## src/rtl/boa_pmu_ctl.sv

```systemverilog
`timescale 1ns/1ps
// boa_pmu_ctl: memory-mapped power-management sequencer. It issues key-protected
// shutdown/reset requests after a programmable delay, and has an optional watchdog.
//
//   state     | meaning
//   ST_IDLE   | no request pending
//   ST_COUNT  | delay down-counter running before the request is asserted
//   ST_ASSERT | pmu_shdn or pmu_rst held high for HOLD_CYCLES cycles
module boa_pmu_ctl #(
  parameter int          ADDR_W      = 5,
  parameter logic [31:0] KEY         = 32'h5057_4B59,
  parameter int          HOLD_CYCLES = 16,
  parameter int          WDT_W       = 32
) (
  input  logic              clk,
  input  logic              rst_n,
  input  logic              bus_re,
  input  logic [3:0]        bus_we,
  input  logic [ADDR_W-1:0] bus_addr,
  input  logic [31:0]       bus_wdata,
  output logic [31:0]       bus_rdata,
  output logic              bus_ready,
  output logic              pmu_shdn,
  output logic              pmu_rst
);

  typedef enum logic [1:0] {
    ST_IDLE   = 2'd0,
    ST_COUNT  = 2'd1,
    ST_ASSERT = 2'd2
  } state_e;

  // The op code doubles as the cause code reported in STATUS.
  localparam logic [1:0] OP_SHDN = 2'b01;
  localparam logic [1:0] OP_RST  = 2'b10;
  localparam logic [1:0] OP_WDT  = 2'b11;

  localparam int              WI_W   = ADDR_W - 2;
  localparam logic [WI_W-1:0] W_KEY  = WI_W'(0);
  localparam logic [WI_W-1:0] W_CMD  = WI_W'(1);
  localparam logic [WI_W-1:0] W_LOAD = WI_W'(2);
  localparam logic [WI_W-1:0] W_KICK = WI_W'(3);
  localparam logic [WI_W-1:0] W_STAT = WI_W'(4);

  localparam int                HOLD_W    = (HOLD_CYCLES > 1) ? $clog2(HOLD_CYCLES) : 1;
  localparam logic [HOLD_W-1:0] HOLD_LAST = HOLD_W'(HOLD_CYCLES - 1);

  state_e            state_q, state_d;
  logic [1:0]        op_q, op_d;
  logic [1:0]        cause_q, cause_d;
  logic [15:0]       dly_q, dly_d;
  logic [HOLD_W-1:0] hold_q, hold_d;
  logic              armed_q, armed_d;
  logic [WDT_W-1:0]  wdt_load_q, wdt_load_d;
  logic [WDT_W-1:0]  wdt_cnt_q, wdt_cnt_d;
  logic              ready_q, ready_d;
  logic [31:0]       rdata_q, rdata_d;
  logic              shdn_q, shdn_d;
  logic              rst_q, rst_d;

  logic [WI_W-1:0] widx;
  logic            acc, wr, rd;
  logic            wr_key, wr_cmd, wr_load, wr_kick;
  logic            cmd_go, wdt_active, wdt_expire;
  logic            unused_addr_lsb;

  assign widx            = bus_addr[ADDR_W-1:2];
  assign unused_addr_lsb = ^bus_addr[1:0];

  // A request still present during its own ready cycle must not be taken twice.
  assign acc     = (bus_re | (|bus_we)) & ~ready_q;
  assign wr      = acc & (|bus_we);
  assign rd      = acc & ~(|bus_we);
  assign wr_key  = wr & (widx == W_KEY);
  assign wr_cmd  = wr & (widx == W_CMD);
  assign wr_load = wr & (widx == W_LOAD);
  assign wr_kick = wr & (widx == W_KICK);

  assign cmd_go = wr_cmd & armed_q & (state_q == ST_IDLE) &
                  ((bus_wdata[1:0] == OP_SHDN) | (bus_wdata[1:0] == OP_RST));

  // A reload written in the expiry cycle beats the expiry.
  assign wdt_active = (wdt_load_q != '0) & (state_q != ST_ASSERT);
  assign wdt_expire = wdt_active & (wdt_cnt_q == WDT_W'(1)) & ~(wr_load | wr_kick);

  always_comb begin
    rdata_d = '0;
    ready_d = acc;
    if (rd) begin
      case (widx)
        W_KEY:   rdata_d = {31'b0, armed_q};
        W_LOAD:  rdata_d = 32'(wdt_load_q);
        W_KICK:  rdata_d = 32'(wdt_cnt_q);
        W_STAT:  rdata_d = {27'b0, cause_q, armed_q, state_q};
        default: rdata_d = '0;
      endcase
    end
  end

  always_comb begin
    armed_d = armed_q;
    if (acc) armed_d = wr_key & (bus_wdata == KEY);
  end

  always_comb begin
    state_d = state_q;
    op_d    = op_q;
    cause_d = cause_q;
    dly_d   = dly_q;
    hold_d  = hold_q;
    case (state_q)
      ST_IDLE: begin
        if (cmd_go) begin
          state_d = ST_COUNT;
          op_d    = bus_wdata[1:0];
          dly_d   = bus_wdata[31:16];
        end
      end
      ST_COUNT: begin
        if (dly_q == '0) begin
          state_d = ST_ASSERT;
          hold_d  = HOLD_LAST;
          cause_d = op_q;
        end else begin
          dly_d = dly_q - 16'd1;
        end
      end
      ST_ASSERT: begin
        if (hold_q == '0) state_d = ST_IDLE;
        else              hold_d  = hold_q - HOLD_W'(1);
      end
      default: state_d = ST_IDLE;
    endcase
    // Watchdog expiry overrides a pending delay and a same-cycle command.
    if (wdt_expire) begin
      state_d = ST_ASSERT;
      op_d    = OP_WDT;
      cause_d = OP_WDT;
      hold_d  = HOLD_LAST;
    end
  end

  always_comb begin
    wdt_load_d = wdt_load_q;
    wdt_cnt_d  = wdt_cnt_q;
    if (wdt_active && (wdt_cnt_q != '0)) wdt_cnt_d = wdt_cnt_q - WDT_W'(1);
    if ((state_q == ST_ASSERT) && (state_d == ST_IDLE) && (op_q == OP_WDT))
      wdt_cnt_d = wdt_load_q;
    if (wr_load) begin
      wdt_load_d = bus_wdata[WDT_W-1:0];
      wdt_cnt_d  = bus_wdata[WDT_W-1:0];
    end else if (wr_kick) begin
      wdt_cnt_d = wdt_load_q;
    end
  end

  // Request outputs are registered from the next state so they cannot glitch.
  assign shdn_d = (state_d == ST_ASSERT) & (op_d == OP_SHDN);
  assign rst_d  = (state_d == ST_ASSERT) & op_d[1];

  always_ff @(posedge clk or negedge rst_n) begin
    if (!rst_n) begin
      state_q    <= ST_IDLE;
      op_q       <= 2'b00;
      cause_q    <= 2'b00;
      dly_q      <= '0;
      hold_q     <= '0;
      armed_q    <= 1'b0;
      wdt_load_q <= '0;
      wdt_cnt_q  <= '0;
      ready_q    <= 1'b0;
      rdata_q    <= '0;
      shdn_q     <= 1'b0;
      rst_q      <= 1'b0;
    end else begin
      state_q    <= state_d;
      op_q       <= op_d;
      cause_q    <= cause_d;
      dly_q      <= dly_d;
      hold_q     <= hold_d;
      armed_q    <= armed_d;
      wdt_load_q <= wdt_load_d;
      wdt_cnt_q  <= wdt_cnt_d;
      ready_q    <= ready_d;
      rdata_q    <= rdata_d;
      shdn_q     <= shdn_d;
      rst_q      <= rst_d;
    end
  end

  assign bus_ready = ready_q;
  assign bus_rdata = rdata_q;
  assign pmu_shdn  = shdn_q;
  assign pmu_rst   = rst_q;

endmodule
```

## config.mk

```make
export PLATFORM = ihp-sg13g2
export DESIGN_NAME = boa_pmu_ctl
export DESIGN_NICKNAME = d
export VERILOG_FILES = /design/src/rtl/boa_pmu_ctl.sv
export SDC_FILE = /design/constraint.sdc
export NUM_CORES = 1
export LEC_CHECK = 0
export BUFFER_PORTS_ARGS = -buffer_cell sg13g2_buf_2
export CORE_ASPECT_RATIO = 0.9
export CORE_MARGIN = 24
export CORE_UTILIZATION = 40
export DETAILED_ROUTE_END_ITERATION = 10
export HOLD_SLACK_MARGIN = 0.1
export SLEW_MARGIN = 20
export SYNTH_ARGS = -nofsm -noshare
export SYNTH_HDL_FRONTEND = slang
export SYNTH_SLANG_ARGS = --single-unit
```

## constraint.sdc

```tcl
create_clock -name clk -period 3.2 [get_ports clk]
set_input_delay 0.32 -clock clk [delete_from_list [all_inputs] [get_ports clk]]
set_output_delay 0.32 -clock clk [all_outputs]
set_load 0.03 [all_outputs]
```

## ihp-sg13g2_excerpts/config.mk

```make
# Excerpt of ihp-sg13g2/config.mk
# A value set with ?= is a default, which the design's own settings replace.
export DONT_USE_CELLS += \
sg13g2_lgcp_1 \
sg13g2_sighold \
sg13g2_slgcp_1 \
sg13g2_dfrbp_2
export MIN_ROUTING_LAYER    ?= Metal2
export MAX_ROUTING_LAYER    ?= Metal5
```

## ihp-sg13g2_excerpts/tech.lef

```lef
# Excerpt of ihp-sg13g2/lef/sg13g2_tech.lef
LAYER Metal2
  TYPE ROUTING ;
  DIRECTION VERTICAL ;
  PITCH 0.48 ;
  WIDTH 0.20 ;
END Metal2
LAYER Metal3
  TYPE ROUTING ;
  DIRECTION HORIZONTAL ;
  PITCH 0.42 ;
  WIDTH 0.20 ;
END Metal3
LAYER Metal4
  TYPE ROUTING ;
  DIRECTION VERTICAL ;
  PITCH 0.48 ;
  WIDTH 0.20 ;
END Metal4
LAYER Metal5
  TYPE ROUTING ;
  DIRECTION HORIZONTAL ;
  PITCH 0.42 ;
  WIDTH 0.20 ;
END Metal5
# Excerpt of ihp-sg13g2/lef/sg13g2_stdcell.lef
SITE CoreSite
  CLASS CORE ;
  SIZE 0.48 BY 3.78 ;
END CoreSite
```

## ihp-sg13g2_excerpts/setRC.tcl

```tcl
# Excerpt of ihp-sg13g2/setRC.tcl
# Resistance in kohm and capacitance in pF, per um of wire. Final timing uses extracted values instead.
set_layer_rc -layer Metal2 -resistance 2.53519E-03 -capacitance 1.69121E-04
set_layer_rc -layer Metal3 -resistance 1.54329E-03 -capacitance 1.82832E-04
set_layer_rc -layer Metal4 -resistance 6.31424E-04 -capacitance 1.66454E-04
set_layer_rc -layer Metal5 -resistance 6.84051E-04 -capacitance 8.57431E-05
set_wire_rc -signal -resistance 2.07259E-03 -capacitance 1.73072E-04
set_wire_rc -clock -resistance 2.48603E-03 -capacitance 1.44812E-04
```

## ihp-sg13g2_excerpts/cells.lib

```liberty
/* An excerpt, not the whole library; the values are those that the flow read. It holds, for a
   selection of cell families, the type with the most instances after synthesis of the first run.
   Some cells of the worst setup path after synthesis of the first run are included. Some of that
   path's arcs have their delay table, in full. The other tables are samples, cut to their first
   index points. Other cells, attributes and tables are omitted. */
/* ihp-sg13g2/lib/sg13g2_stdcell_typ_1p20V_25C.lib */
library (sg13g2_stdcell_typ_1p20V_25C) {
  delay_model : table_lookup;
  capacitive_load_unit (1,pf);
  leakage_power_unit : "1pW";
  time_unit : "1ns";
  voltage_unit : "1V";
  input_threshold_pct_fall : 50;
  input_threshold_pct_rise : 50;
  nom_temperature : 25;
  nom_voltage : 1.2;
  output_threshold_pct_fall : 50;
  output_threshold_pct_rise : 50;
  slew_lower_threshold_pct_fall : 20;
  slew_lower_threshold_pct_rise : 20;
  slew_upper_threshold_pct_fall : 80;
  slew_upper_threshold_pct_rise : 80;
  operating_conditions (sg13g2_stdcell_typ_1p20V_25C) {
    process : 1;
    temperature : 25;
    voltage : 1.2;
  }
  power_lut_template (POWER_7x7ds1) {
    variable_1 : input_transition_time;
    variable_2 : total_output_net_capacitance;
  }
  lu_table_template (TIMING_DELAY_7x7ds1) {
    variable_1 : input_net_transition;
    variable_2 : total_output_net_capacitance;
  }
  power_lut_template (passive_POWER_7x1ds1) {
    variable_1 : input_transition_time;
  }
  cell (sg13g2_buf_1) {
    area : 7.2576;
    pin (X) {
      direction : "output";
      function : "A";
      max_capacitance : 0.3;
      timing () {
        related_pin : "A";
        timing_sense : positive_unate;
        timing_type : combinational;
        cell_fall (TIMING_DELAY_7x7ds1) {
          index_1 ("0.0186, 0.0966, 0.174, 0.3294, 0.6408, 1.263, 2.5074");
          index_2 ("0.001, 0.0234, 0.039, 0.0648, 0.108, 0.18, 0.3");
          values ( \
            "0.0526983, 0.107891, 0.142774, 0.200168, 0.296146, 0.455843, 0.722237", \
            "0.0854813, 0.142136, 0.177085, 0.234525, 0.330515, 0.491617, 0.756459", \
            "0.105421, 0.163464, 0.198522, 0.256115, 0.352066, 0.511884, 0.778005", \
            "0.132725, 0.194589, 0.229552, 0.287209, 0.383192, 0.54323, 0.809102", \
            "0.16867, 0.237272, 0.27227, 0.32979, 0.425438, 0.585066, 0.851331", \
            "0.212305, 0.292907, 0.329177, 0.387075, 0.482603, 0.641712, 0.908017", \
            "0.262584, 0.362418, 0.402889, 0.463657, 0.559591, 0.719389, 0.985341" \
          );
        }
      }
    }
    pin (A) {
      direction : "input";
      capacitance : 0.00226339;
    }
  }
  cell (sg13g2_dfrbpq_1) {
    area : 48.9888;
    cell_leakage_power : 510.516;
    pin (Q) {
      direction : "output";
      function : "IQ";
      max_capacitance : 0.3;
    }
    pin (CLK) {
      direction : "input";
      capacitance : 0.00276968;
      internal_power () {
        rise_power (passive_POWER_7x1ds1) {
          index_1 ("0.0186, 0.0966, 0.174");
          values ( \
            "0.0110468, 0.0106605, 0.0106869" \
          );
        }
      }
    }
    pin (D) {
      direction : "input";
      capacitance : 0.00141962;
    }
    pin (RESET_B) {
      direction : "input";
      capacitance : 0.00508666;
    }
    ff (IQ,IQN) {
      clear : "RESET_B'";
      clocked_on : "CLK";
      next_state : "D";
    }
  }
  cell (sg13g2_nand4_1) {
    area : 10.8864;
    pin (Y) {
      direction : "output";
      function : "!(A*B*C*D)";
      max_capacitance : 0.3;
      timing () {
        related_pin : "D";
        timing_sense : negative_unate;
        timing_type : combinational;
        cell_fall (TIMING_DELAY_7x7ds1) {
          index_1 ("0.0186, 0.0966, 0.174, 0.3294, 0.6408, 1.263, 2.5074");
          index_2 ("0.001, 0.0234, 0.039, 0.0648, 0.108, 0.18, 0.3");
          values ( \
            "0.0829563, 0.26089, 0.383439, 0.585524, 0.924268, 1.4886, 2.429", \
            "0.108794, 0.289985, 0.412895, 0.615797, 0.954387, 1.51909, 2.45905", \
            "0.1265, 0.313436, 0.436884, 0.639755, 0.978807, 1.54337, 2.48389", \
            "0.15249, 0.354015, 0.480567, 0.684932, 1.02435, 1.58912, 2.53059", \
            "0.187634, 0.422377, 0.557601, 0.77073, 1.11463, 1.68012, 2.62139", \
            "0.228723, 0.531543, 0.685669, 0.918641, 1.28188, 1.86062, 2.80524", \
            "0.284925, 0.693449, 0.885356, 1.15815, 1.56272, 2.18255, 3.1595" \
          );
        }
      }
    }
    pin (A) {
      direction : "input";
      capacitance : 0.00287103;
    }
    pin (B) {
      direction : "input";
      capacitance : 0.00301034;
    }
    pin (C) {
      direction : "input";
      capacitance : 0.00302907;
    }
    pin (D) {
      direction : "input";
      capacitance : 0.00299934;
    }
  }
  cell (sg13g2_nor2_1) {
    area : 7.2576;
    cell_leakage_power : 82.9235;
    pin (Y) {
      direction : "output";
      function : "!(A+B)";
      max_capacitance : 0.3;
    }
    pin (A) {
      direction : "input";
      capacitance : 0.00304068;
    }
    pin (B) {
      direction : "input";
      capacitance : 0.00291906;
    }
  }
  cell (sg13g2_nor3_2) {
    area : 16.3296;
    pin (Y) {
      direction : "output";
      function : "!(A+B+C)";
      max_capacitance : 0.6;
      timing () {
        related_pin : "C";
        timing_sense : negative_unate;
        timing_type : combinational;
        cell_rise (TIMING_DELAY_7x7ds1) {
          index_1 ("0.0186, 0.0966, 0.174, 0.3294, 0.6408, 1.263, 2.5074");
          index_2 ("0.001, 0.0468, 0.078, 0.1296, 0.216, 0.36, 0.6");
          values ( \
            "0.0462979, 0.253526, 0.390759, 0.617562, 0.997037, 1.62928, 2.68308", \
            "0.0695274, 0.282839, 0.420789, 0.648393, 1.02916, 1.66096, 2.71514", \
            "0.0837911, 0.313448, 0.451341, 0.678827, 1.05892, 1.69223, 2.74592", \
            "0.103388, 0.372808, 0.514885, 0.74282, 1.1224, 1.75539, 2.80949", \
            "0.131708, 0.469908, 0.631673, 0.872589, 1.25616, 1.88833, 2.94145", \
            "0.171893, 0.606864, 0.806901, 1.08925, 1.50625, 2.1514, 3.20189", \
            "0.229713, 0.794729, 1.05377, 1.40776, 1.91268, 2.63493, 3.73142" \
          );
        }
      }
    }
    pin (A) {
      direction : "input";
      capacitance : 0.00575969;
    }
    pin (B) {
      direction : "input";
      capacitance : 0.0057518;
    }
    pin (C) {
      direction : "input";
      capacitance : 0.00557185;
    }
  }
  cell (sg13g2_o21ai_1) {
    area : 9.072;
    cell_leakage_power : 126.64;
    pin (Y) {
      direction : "output";
      function : "!((A1+A2)*B1)";
      max_capacitance : 0.3;
      internal_power () {
        related_pin : "B1";
        rise_power (POWER_7x7ds1) {
          index_1 ("0.0186, 0.0966");
          index_2 ("0.001, 0.0234, 0.039");
          values ( \
            "0.00172614, 0.00224959, 0.00224182", \
            "0.00156982, 0.00200902, 0.00204874" \
          );
        }
      }
    }
    pin (A1) {
      direction : "input";
      capacitance : 0.00337155;
    }
    pin (A2) {
      direction : "input";
      capacitance : 0.0033406;
    }
    pin (B1) {
      direction : "input";
      capacitance : 0.00320963;
    }
  }
}
```

# The excerpt's cells in the synthesized netlist of the first run
[synth_cell_usage]
columns = ["cell", "n", "total_area_um2"]
rows = [
  ["dfrbpq_1", 126, 6172.6],
  ["nor2_1", 85, 616.9],
  ["o21ai_1", 78, 707.6],
  ["buf_1", 36, 261.3],
  ["nand4_1", 25, 272.2],
  ["nor3_2", 4, 65.3],
  ["other types (30)", 444, 4871.8],
  ["all cells", 798, 12967.7],
]

# Cell delays on the worst setup path before layout of the first run
# Ideal clock, no wire load.
[synth_path_start]
path_kind = "in2reg"
port_arrival_ns = 0.3200
[synth_path_arcs]
columns = ["cell", "pins", "edges", "in_slew_ns", "fanout", "load_cap_pF", "arc_delay_ns"]
rows = [
  ["buf_1", "A to X", "fall to fall", 0.0000, 6, 0.0169, 0.0837],
  ["nand2b_1", "A_N to Y", "fall to fall", 0.0604, 3, 0.0106, 0.1213],
  ["nor3_2", "C to Y", "fall to rise", 0.0797, 7, 0.0222, 0.1624],
  ["mux2_1", "S to X", "rise to fall", 0.1775, 1, 0.0036, 0.2014],
  ["buf_4", "A to X", "fall to fall", 0.0383, 7, 0.0265, 0.0896],
  ["buf_8", "A to X", "fall to fall", 0.0355, 10, 0.0296, 0.0812],
  ["a22oi_1", "B1 to Y", "fall to rise", 0.0272, 2, 0.0064, 0.0925],
  ["nand4_1", "D to Y", "rise to fall", 0.0944, 1, 0.0025, 0.1205],
  ["and3_1", "A to X", "fall to fall", 0.0892, 1, 0.0014, 0.0928],
]
[synth_path_end]
t_arrival_ns = 1.3656
required_ns = 3.0826
slack_ns = 1.7170

==> impl_metrics.json, run 1 <==
{
  "status": "finished with violations",
  "failing_checks": "max-fanout violations",
  "synthCells": 798,
  "routabilityCongestion": 0.5140,
  "global_route.usage.total_pct": 7.207,
  "cts_num_sinks": 126,
  "cts_hold_bufs": 0,
  "die_width_um": 237.8,
  "overflow": 0,
  "power.combinational.fraction_pct": 16.9,
  "hold_slack_ns": 0.1544,
  "hold_viol_final": 0,
  "place.port_buffers": 76,
  "critical-path-slowest-cell": "sg13g2_and4_1",
  "num_tap_cells": 0,
  "clock_power_share_pct": 33.9,
  "detailedRoute.firstPassIterationCount": 4,
  "timing.critical_path.buf_inv": 3,
  "synth.ff_latch_count": 126,
  "timing.critical_path.required_ns": 3.45,
  "whs_path_depth": 3,
  "route.antenna.remaining_nets": 0,
  "max_slew.worst_pin.slew_ns": 0.4560,
  "report.final.setup_viol": 0,
  "maxSlewViolCount": 0,
  "finalNetCount": 971,
  "power.switching_uw": 1503,
  "ys.flop_type": "sg13g2_dfrbpq_1",
  "longest_individual_stage_delay_on_the_worst_path_ns": 0.30,
  "post_route_drc_violation_count": 0,
  "setup-tns-final_ns": 0,
  "first_global_vias": 6422,
  "ff_to_ff_start": "hold_q[0]",
  "row_count": 44,
  "antenna_found_initial": 0,
  "critical_path.most_common_cell": "sg13g2_buf_1",
  "final.min_clock_period_ns": 1.975,
  "clk_pin_slew_ns": 0.02,
  "die-height_um": 218.8,
  "drv_fanout": 1,
  "ctsResizeCount": 0,
  "netSwitchingFraction_pct": 24.44,
  "crit_start": "hold_q[0]",
  "synth_cell_types": 36,
  "p_seq_share_pct": 49.3,
  "total_leakage_power_uw": 1.124,
  "postCtsSetupRepairBufs": 0,
  "h-tree-depth": 5,
  "synth.yosys.seq_area_share_pct": 47.60,
  "crit_chain": "nor4_1 > and4_1 > or2_1 > buf_1 > buf_1 > buf_1 > nor2_1 > a22oi_1 > and3_1",
  "layout-drive-gt1-share_pct": 14.89,
  "layout.cell_area.non_filler_um2": 14890,
  "vdd_ir_drop_max_mv": 5.911,
  "routed_via_density": 6.675,
  "fp.dieArea_um2": 52040,
  "clock_buffers_created_by_tritoncts": 49,
  "crit_path_max_fanout": 8,
  "wire_length_of_the_first_global_routing_pass_um": 43830,
  "synthesis.yosys.warnings": 1,
  "path_depth": 9,
  "detailroute.via_count": 6188,
  "post_synth_instance_area_um2": 12970,
  "dp_hpwl_um": 21780,
  "start_util_pct": 41.13,
  "worst_ep_arrival_time_ns": 2.23,
  "worstSetupStartpointType": "register",
  "initialDrtViolationCount": 423,
  "cts_tree": "built",
  "worst_hold_path_type": "in2reg",
  "timing.max_slew.rel_slack_pct": 81.81,
  "timing.reg2reg.worst_path_depth": 9,
  "skew_ns": 0.004780,
  "floorplan.core_area_um2": 31530,
  "power_per_cell_area_nw_per_um2": 412.9,
  "pin_count": 79,
  "maxClockFrequency_ghz": 0.5062,
  "wirelength_um": 28490,
  "drt-wirelength-per-cell_um": 30.73,
  "post_synthesis_net_count": 842,
  "final_min_period_over_clock_period_pct": 61.73,
  "dpl-instance-area_um2": 13380,
  "num_antenna_cells": 0,
  "rsz0062_at_grt": "false",
  "worstSetupPathType": "reg2reg",
  "root_buffer_selected_by_cts": "sg13g2_buf_8",
  "critical_path.endpoint_type": "register",
  "p_int_uw": 4645,
  "top_delay_family_on_crit_path": "simple AND/OR/NAND/NOR gates",
  "min-delay-start": "bus_wdata[10]",
  "flow.area_growth_from_synthesis_pct": 14.84,
  "clkLatencyLatePin_ns": 0.37,
  "cts_buffer_depth": 3,
  "synthesis.area_per_instance_um2": 16.25,
  "pin_count_of_the_biggest_net_entering_global_routing": 17,
  "drv.max_cap_violation_count": 0
}
flip-flops by register name, indices dropped and copies added, names as in the netlist, 2 cells and up:
signal      cells
bus_rdata      32
wdt_cnt_q      32
wdt_load_q     32
dly_q          16
hold_q          4
cause_q         2
op_q            2
state_q         2
power by group through the flow:
stage / sequential [uW] / clock [uW] / combinational (uW)
after global routing: 3080 / 2180 / 1150
after detailed placement: 3040 / 0 / 1030
final: 3030 / 2080 / 1040
after global placement: 3040 / 0 / 1010
after CTS: 3030 / 2100 / 1030
after floorplan: 2870 / 0 / 1000
cell usage after synthesis (all sizes together), types with 20 or more instances:
library cell  instances  area share (%)
inv                  29             1.2
a22oi                44             3.7
o21ai                78             5.5
nor3                 20             1.6
nor4                 28             2.6
nor2                 86             4.8
mux2                 29             4.1
dfrbpq              126              48
buf                  74             6.4
nand4                25             2.1
nand2                29             1.7
and2                 32             2.2
nand3                22             1.5
a21oi                60             4.2
metrics by stage:
stage,cells,util [%],power (uW),setup WS (ns)
floorplan,798,-,3875,1.717
global placement,876,42.43,4047,1.151
detailed placement,876,42.43,4067,1.156
CTS,927,47.23,6154,1.250
global route,927,47.23,6411,1.055
finish,927,47.23,6149,1.225
layer usage:
metal / GRT usage [%] / wire length [um]
Metal5: 0 / 2
Metal4: 0 / 591
Metal3: 12.75 / 13720
Metal2: 16.43 / 14170
kinds of logic (layout without fill, tap and decap cells):
family | count (synthesis) | in the layout | share of synthesized area [%]
flops | 126 | 126 | 47.60
buf+inv | 103 | 232 | 7.625
compound gates | 208 | 208 | 16.12
mux | 29 | 29 | 4.058
xor+xnor | 3 | 3 | 0.3358
simple gates | 329 | 329 | 24.26
final cells by class:
type	instances	area [um^2]
clock buffer	49	1504
clock inverter	2	10.89
fill	1886	16640
inverter	29	157.9
multi-input combinational	569	5808
sequential	126	6173
timing repair buffer	152	1241
worst paths after layout:
check,endpoint,slack [ns]
max,wdt_cnt_q[19],1.22
min,wdt_load_q[10],0.15
max reg2reg,wdt_cnt_q[19],1.22
min reg2reg,dly_q[10],0.29
max in group asynchronous,wdt_load_q[19],2.17
min in group asynchronous,wdt_load_q[2],0.21
cell usage in the layout (no fill, tap or decap), drive strengths merged, types with 13 or more instances in the layout:
cell type  netlist  final
buf             74    201
dfrbpq         126    126
nor2            86     86
o21ai           78     78
a21oi           60     60
a22oi           44     44
and2            32     32
inv             29     31
mux2            29     29
nand2           29     29
nor4            28     28
nand4           25     25
nand3           22     22
nor3            20     20
nor2b           19     19
and3            17     17
nand2b          13     13
or4             13     13
a221oi          13     13
a21o            13     13
tightest hold or removal path: cells and delay by family:
family | cells | cell delay (ns)
buffers and inverters | 2 | 0.10
AO/OA/AOI/OAI | 1 | 0.06
No activity file was read; power rests on OpenSTA's default activity.
==> inputs of run 2 (changes only) <==
==> constraint.sdc (replaced) <==
create_clock -name clk -period 2 [get_ports clk]
set_input_delay 0.2 -clock clk [delete_from_list [all_inputs] [get_ports clk]]
set_output_delay 0.2 -clock clk [all_outputs]
set_load 0.03 [all_outputs]
==> run 2 against run 1 <==
  * The flow still finishes with violations (max-fanout violations)
  * Hold slack improved by 0.056 ns
  * Critical endpoint is now hold_q[0]
  * Global-route usage grew 0.27 points
  * Largest power group unchanged
  * Combinational power is 69% higher
  * Clock skew is 0.0055 ns higher
  * Largest cell class unchanged
  * Critical path depth down 1
==> impl_metrics.json, run 2 (synthesis results as in run 1) <==
{
  "clock_buffers_created_by_tritoncts": 49,
  "detailedRoute.firstPassIterationCount": 4,
  "maxSlewViolCount": 0,
  "wirelength_um": 29540,
  "pin_count": 79,
  "netSwitchingFraction_pct": 24.54,
  "routed-wl-metal4_um": 1059,
  "cts_num_sinks": 126,
  "drv_fanout": 1,
  "row_count": 44,
  "power.switching_uw": 2437,
  "layout.cells.most_common": "sg13g2_dfrbpq_1",
  "die_width_um": 237.8,
  "wire_length_of_the_first_global_routing_pass_um": 45860,
  "post_route_drc_violation_count": 0,
  "initialDrtViolationCount": 386,
  "power.combinational.fraction_pct": 17.7,
  "first_global_vias": 6794,
  "pin_count_of_the_biggest_net_entering_global_routing": 17,
  "p_int_uw": 7492,
  "floorplan.core_area_um2": 31530,
  "timing.max_slew.rel_slack_pct": 72.07,
  "postCtsSetupRepairBufs": 0,
  "overflow": 0,
  "worstSetupPathType": "reg2reg",
  "dp_hpwl_um": 22190,
  "worst_ep_arrival_time_ns": 2.06,
  "routabilityCongestion": 0.5164,
  "worstSetupStartpointType": "register",
  "timing.reg2reg.worst_path_depth": 8,
  "setup-tns-final_ns": 0,
  "failing_checks": "max-fanout violations",
  "finalNetCount": 1020,
  "num_tap_cells": 0,
  "fp.dieArea_um2": 52040,
  "maxClockFrequency_ghz": 0.5527,
  "rr_endpoint": "hold_q[0]",
  "regToRegSetupSlack_ns": 0.19,
  "cts_tree": "built",
  "power_per_cell_area_nw_per_um2": 636.4,
  "vdd_ir_drop_max_mv": 12.99,
  "crit_path_end": "hold_q[0]",
  "h-tree-depth": 5,
  "final_min_period_over_clock_period_pct": 90.47,
  "ff_to_ff_start": "wdt_load_q[7]",
  "clk_pin_slew_ns": 0.02,
  "status": "finished with violations",
  "hold_viol_final": 0,
  "routed-wl-metal3_um": 14090,
  "critical_path.endpoint_type": "register",
  "p_seq_share_pct": 48.9,
  "flow.area_growth_from_synthesis_pct": 20.30,
  "timing.critical_path.required_ns": 2.25,
  "die-height_um": 218.8,
  "drt-wirelength-per-cell_um": 30.27,
  "worst_hold_path_type": "in2async",
  "total_leakage_power_uw": 1.097,
  "global_route.usage.total_pct": 7.474,
  "place.port_buffers": 76,
  "cts_buffer_depth": 3,
  "clkLatencyLatePin_ns": 0.37,
  "final_layout_fill_cell_count": 1824,
  "crit_start": "wdt_load_q[7]",
  "start_util_pct": 41.13,
  "num_antenna_cells": 0,
  "hold_slack_ns": 0.2106,
  "detailroute.via_count": 6475,
  "layout.area.seq_um2": 6173,
  "crit_path_max_fanout": 5,
  "multi_input_area_um2": 5819,
  "skew_ns": 0.01027,
  "final.min_clock_period_ns": 1.809,
  "clock_power_share_pct": 33.4,
  "routed_via_density": 6.634,
  "drv.max_cap_violation_count": 0,
  "layout_common_cells": "sg13g2_dfrbpq_1, sg13g2_buf_2, sg13g2_nor2_1, sg13g2_o21ai_1, sg13g2_buf_1",
  "max_slew.worst_pin.slew_ns": 0.7004,
  "rsz0062_at_grt": "false",
  "layout-drive-gt1-share_pct": 15.68,
  "root_buffer_selected_by_cts": "sg13g2_buf_8",
  "antenna_found_initial": 0,
  "route.antenna.remaining_nets": 0,
  "route.layer.metal2.wl_um": 14390,
  "report.final.setup_viol": 0
}
## run 2: layer usage
metal | GRT usage (%) | vias to the layer above | share of wire [%]
Metal3 | 13.08 | 172 | 48
Metal4 | 0.1331 | 0 | 3.6
Metal2 | 17.08 | 2976 | 49
Metal5 | 0 | - | 0
Metal1 | - | 3327 | -
## run 2: cell type report
| type | instances | area share (%) |
|---|---|---|
| flip-flops and latches | 126 | 39.56 |
| multi-input cells | 569 | 37.30 |
| clock inverters | 2 | 0.06978 |
| inverters | 29 | 1.012 |
| repair buffers | 201 | 12.42 |
| clock buffers | 49 | 9.641 |
## run 2: what timing repair did
action | in CTS | in global routing
setup endpoints to repair | 25 | 0
gates resized for setup | 1 | 0
hold buffers | 33 | 0
endpoints found under the hold margin | 47 | 0
## run 2: how the worst min path moves through the flow
stage               slack [ns]  cells past startpoint   endpoint  startpoint
floorplan                 0.27                      2  dly_q[14]   dly_q[14]
global placement          0.28                      2   dly_q[9]    dly_q[9]
detailed placement        0.29                      2  dly_q[10]   dly_q[10]
CTS                       0.18                      2  dly_q[13]       rst_n
global route              0.19                      2   dly_q[0]       rst_n
finish                    0.21                      2   dly_q[0]       rst_n
## run 2: power groups by stage
stage | logic [uW] | registers (uW) | clock network, uW
after CTS | 1740 | 4850 | 3340
after global routing | 1940 | 4930 | 3470
after floorplan | 1600 | 4600 | 0
after detailed placement | 1690 | 4870 | 0
after global placement | 1670 | 4860 | 0
final | 1760 | 4860 | 3310
## run 2: critical path, cell delays in order (launching register included)
cell and delay, ns:
sg13g2_dfrbpq_1 0.21, sg13g2_nor4_1 0.28, sg13g2_nand4_1 0.21, sg13g2_o21ai_1 0.31, sg13g2_buf_1 0.18, sg13g2_or4_1 0.14
sg13g2_nor2b_1 0.17, sg13g2_inv_1 0.07, sg13g2_mux2_1 0.11
## run 2: stage by stage
stage	power, uW	area (um^2)	util [%]	std cells	setup slack, ns
6_report	9930	15600	49.48	976	0.1906
5_1_grt	10350	15600	49.48	976	0.003137
4_1_cts	9936	15600	49.48	976	0.1881
3_5_place_dp	6557	13540	42.93	892	-0.2068
3_3_place_gp	6527	13540	42.93	892	-0.1849
2_1_floorplan	6200	12970	-	798	0.5399
==> inputs of run 3 (changes only) <==
==> constraint.sdc (replaced) <==
create_clock -name clk -period 1.55 [get_ports clk]
set_input_delay 0.155 -clock clk [delete_from_list [all_inputs] [get_ports clk]]
set_output_delay 0.155 -clock clk [all_outputs]
set_load 0.03 [all_outputs]
==> run 3 against run 2 <==
  * The flow still finishes with violations (max-fanout violations)
  * Hold slack barely moved
  * Maximum frequency increased by 21%
  * Count of clock-buffer cells in the layout did not move
  * Sequential share of layout area down 2.7 points
  * Die area unchanged
  * Sequential power rose by 23%
  * Design area up 7.5%
  * Global-route usage up 0.22 points
  * Total power increased by 36%
  * First-iteration DRC count grew 10%
  * Via count rose by 6.6%
  * Largest cell class unchanged
==> impl_metrics.json, run 3 (synthesis results as in run 1) <==
{
  "status": "finished with violations",
  "failing_checks": "max-fanout violations",
  "overflow": 0,
  "hold_slack_ns": 0.2107,
  "skew_ns": 0.007606,
  "floorplan.core_area_um2": 31530,
  "start_util_pct": 41.13,
  "vdd_ir_drop_max_mv": 16.84,
  "drt-wirelength-per-cell_um": 28.71,
  "longest_individual_stage_delay_on_the_worst_path_ns": 0.22,
  "crit_start": "wdt_load_q[15]",
  "cts_buffer_depth": 3,
  "initialDrtViolationCount": 425,
  "die-height_um": 218.8,
  "cts_tree": "built",
  "hold_viol_final": 0,
  "h-tree-depth": 5,
  "worstSetupStartpointType": "register",
  "critical-path-slowest-cell": "sg13g2_o21ai_1",
  "routed_via_density": 6.391,
  "final_layout_fill_cell_count": 1764,
  "clk_pin_slew_ns": 0.03,
  "pin_count_of_the_biggest_net_entering_global_routing": 17,
  "layout-drive-gt1-share_pct": 17.59,
  "die_width_um": 237.8,
  "layout.cells.most_common": "sg13g2_buf_1",
  "final_min_period_over_clock_period_pct": 96.14,
  "final.min_clock_period_ns": 1.490,
  "report.final.setup_viol": 0,
  "post_route_drc_violation_count": 0,
  "drv_fanout": 1,
  "timing.max_slew.rel_slack_pct": 85.85,
  "wirelength_um": 31010,
  "maxClockFrequency_ghz": 0.6710,
  "crit_chain": "nor4_2 > buf_2 > nand4_1 > o21ai_1 > buf_2 > a21oi_2 > buf_2 > buf_2 > nand4_1 > and3_1",
  "finalNetCount": 1124,
  "flow.area_growth_from_synthesis_pct": 29.31,
  "timing.reg2reg.worst_path_depth": 10,
  "clock_buffers_created_by_tritoncts": 49,
  "timing.critical_path.buf_inv": 4,
  "wire_length_of_the_first_global_routing_pass_um": 46860,
  "routabilityCongestion": 0.5120,
  "pin_count": 79,
  "place.port_buffers": 76,
  "first_global_vias": 7021,
  "setup-tns-final_ns": 0,
  "detailedRoute.firstPassIterationCount": 5,
  "crit_path_max_fanout": 4,
  "multi_input_area_um2": 5902,
  "antenna_found_initial": 0,
  "rsz0062_at_grt": "true",
  "critical_path.endpoint_type": "register",
  "clkLatencyLatePin_ns": 0.37,
  "worst_ep_arrival_time_ns": 1.74,
  "total_leakage_power_uw": 1.043,
  "layout_common_cells": "sg13g2_buf_1, sg13g2_dfrbpq_1, sg13g2_buf_2, sg13g2_nor2_1, sg13g2_o21ai_1",
  "dp_hpwl_um": 23510,
  "global_route.usage.total_pct": 7.697,
  "timing.critical_path.required_ns": 1.80,
  "layout.cell_area.non_filler_um2": 16770,
  "path_depth": 10,
  "dpl-instance-area_um2": 14350,
  "detailroute.via_count": 6902,
  "finalWorstSetupSlack_ns": 0.05978,
  "power_per_cell_area_nw_per_um2": 808.0,
  "layout.area.seq_um2": 6176,
  "root_buffer_selected_by_cts": "sg13g2_buf_8",
  "ff_to_ff_start": "wdt_load_q[15]",
  "top_delay_family_on_crit_path": "buffers and inverters",
  "maxSlewViolCount": 0,
  "crit_path_end": "wdt_cnt_q[16]",
  "route.antenna.remaining_nets": 0,
  "fp.dieArea_um2": 52040,
  "rr_endpoint": "wdt_cnt_q[16]",
  "regToRegSetupSlack_ns": 0.06,
  "post-route-util_pct": 53.18,
  "drv.max_cap_violation_count": 0,
  "worstSetupPathType": "reg2reg",
  "row_count": 44,
  "preCtsSetupSlack_ns": -0.008283,
  "num_tap_cells": 0,
  "max_slew.worst_pin.slew_ns": 0.3548,
  "num_antenna_cells": 0,
  "cts_num_sinks": 126,
  "critical_path.most_common_cell": "sg13g2_buf_2",
  "worst_hold_path_type": "in2reg"
}
run 3: cell count changes in the layout (fill, tap and decap cells not counted), sizes merged:
cell         change
buf            +103
dlygate4sd3      +1
run 3: final cells by class:
type | count | area share (%)
repair buffers | 305 | 18.00
multi-input cells | 569 | 35.19
clock buffers | 49 | 8.969
flip-flops and latches | 126 | 36.83
inverters | 29 | 0.9413
clock inverters | 2 | 0.06491
run 3: worst reg2reg max path: stages, from the launching register on:
cell and delay, ns:
sg13g2_dfrbpq_2 0.18, sg13g2_nor4_2 0.14, sg13g2_buf_2 0.12, sg13g2_nand4_1 0.16, sg13g2_o21ai_1 0.22, sg13g2_buf_2 0.14
sg13g2_a21oi_2 0.04, sg13g2_buf_2 0.11, sg13g2_buf_2 0.11, sg13g2_nand4_1 0.05, sg13g2_and3_1 0.11
run 3: repair_timing:
item                                   CTS  global route
gates resized for setup                  0            34
setup buffers                            0            12
endpoints found under the hold margin   65             0
hold buffers                            34             0
setup endpoints to repair                0            43
run 3: worst min path at each step:
stage / startpoint / end / slack [ns] / depth (start not counted)
after floorplan: rst_n / armed_q / 0.25 / 0
after global placement: dly_q[9] / dly_q[9] / 0.29 / 2
after detailed placement: armed_q / armed_q / 0.29 / 2
after CTS: bus_we[1] / bus_ready / 0.18 / 4
after global routing: bus_we[0] / bus_ready / 0.19 / 4
final: bus_we[1] / bus_ready / 0.21 / 4
run 3: metal layers:
metal   vias to the layer above  wire length, um  global-route usage, %
Metal1                     3536                -                      -
Metal2                     3187            15550                  17.66
Metal3                      173            14640                  13.48
Metal4                        6              796                0.05822
Metal5                        -               27                      0
run 3: through the flow:
step | total power (uW) | cells
global route | 14100 | 1080
global placement | 8817 | 983
finish | 13550 | 1080
floorplan | 8000 | 798
detailed placement | 8873 | 983
CTS | 13240 | 1068
run 3: power breakdown:
group	internal [uW]	switching (uW)
registers	5560	398
logic	1570	1740
clock network	3060	1230
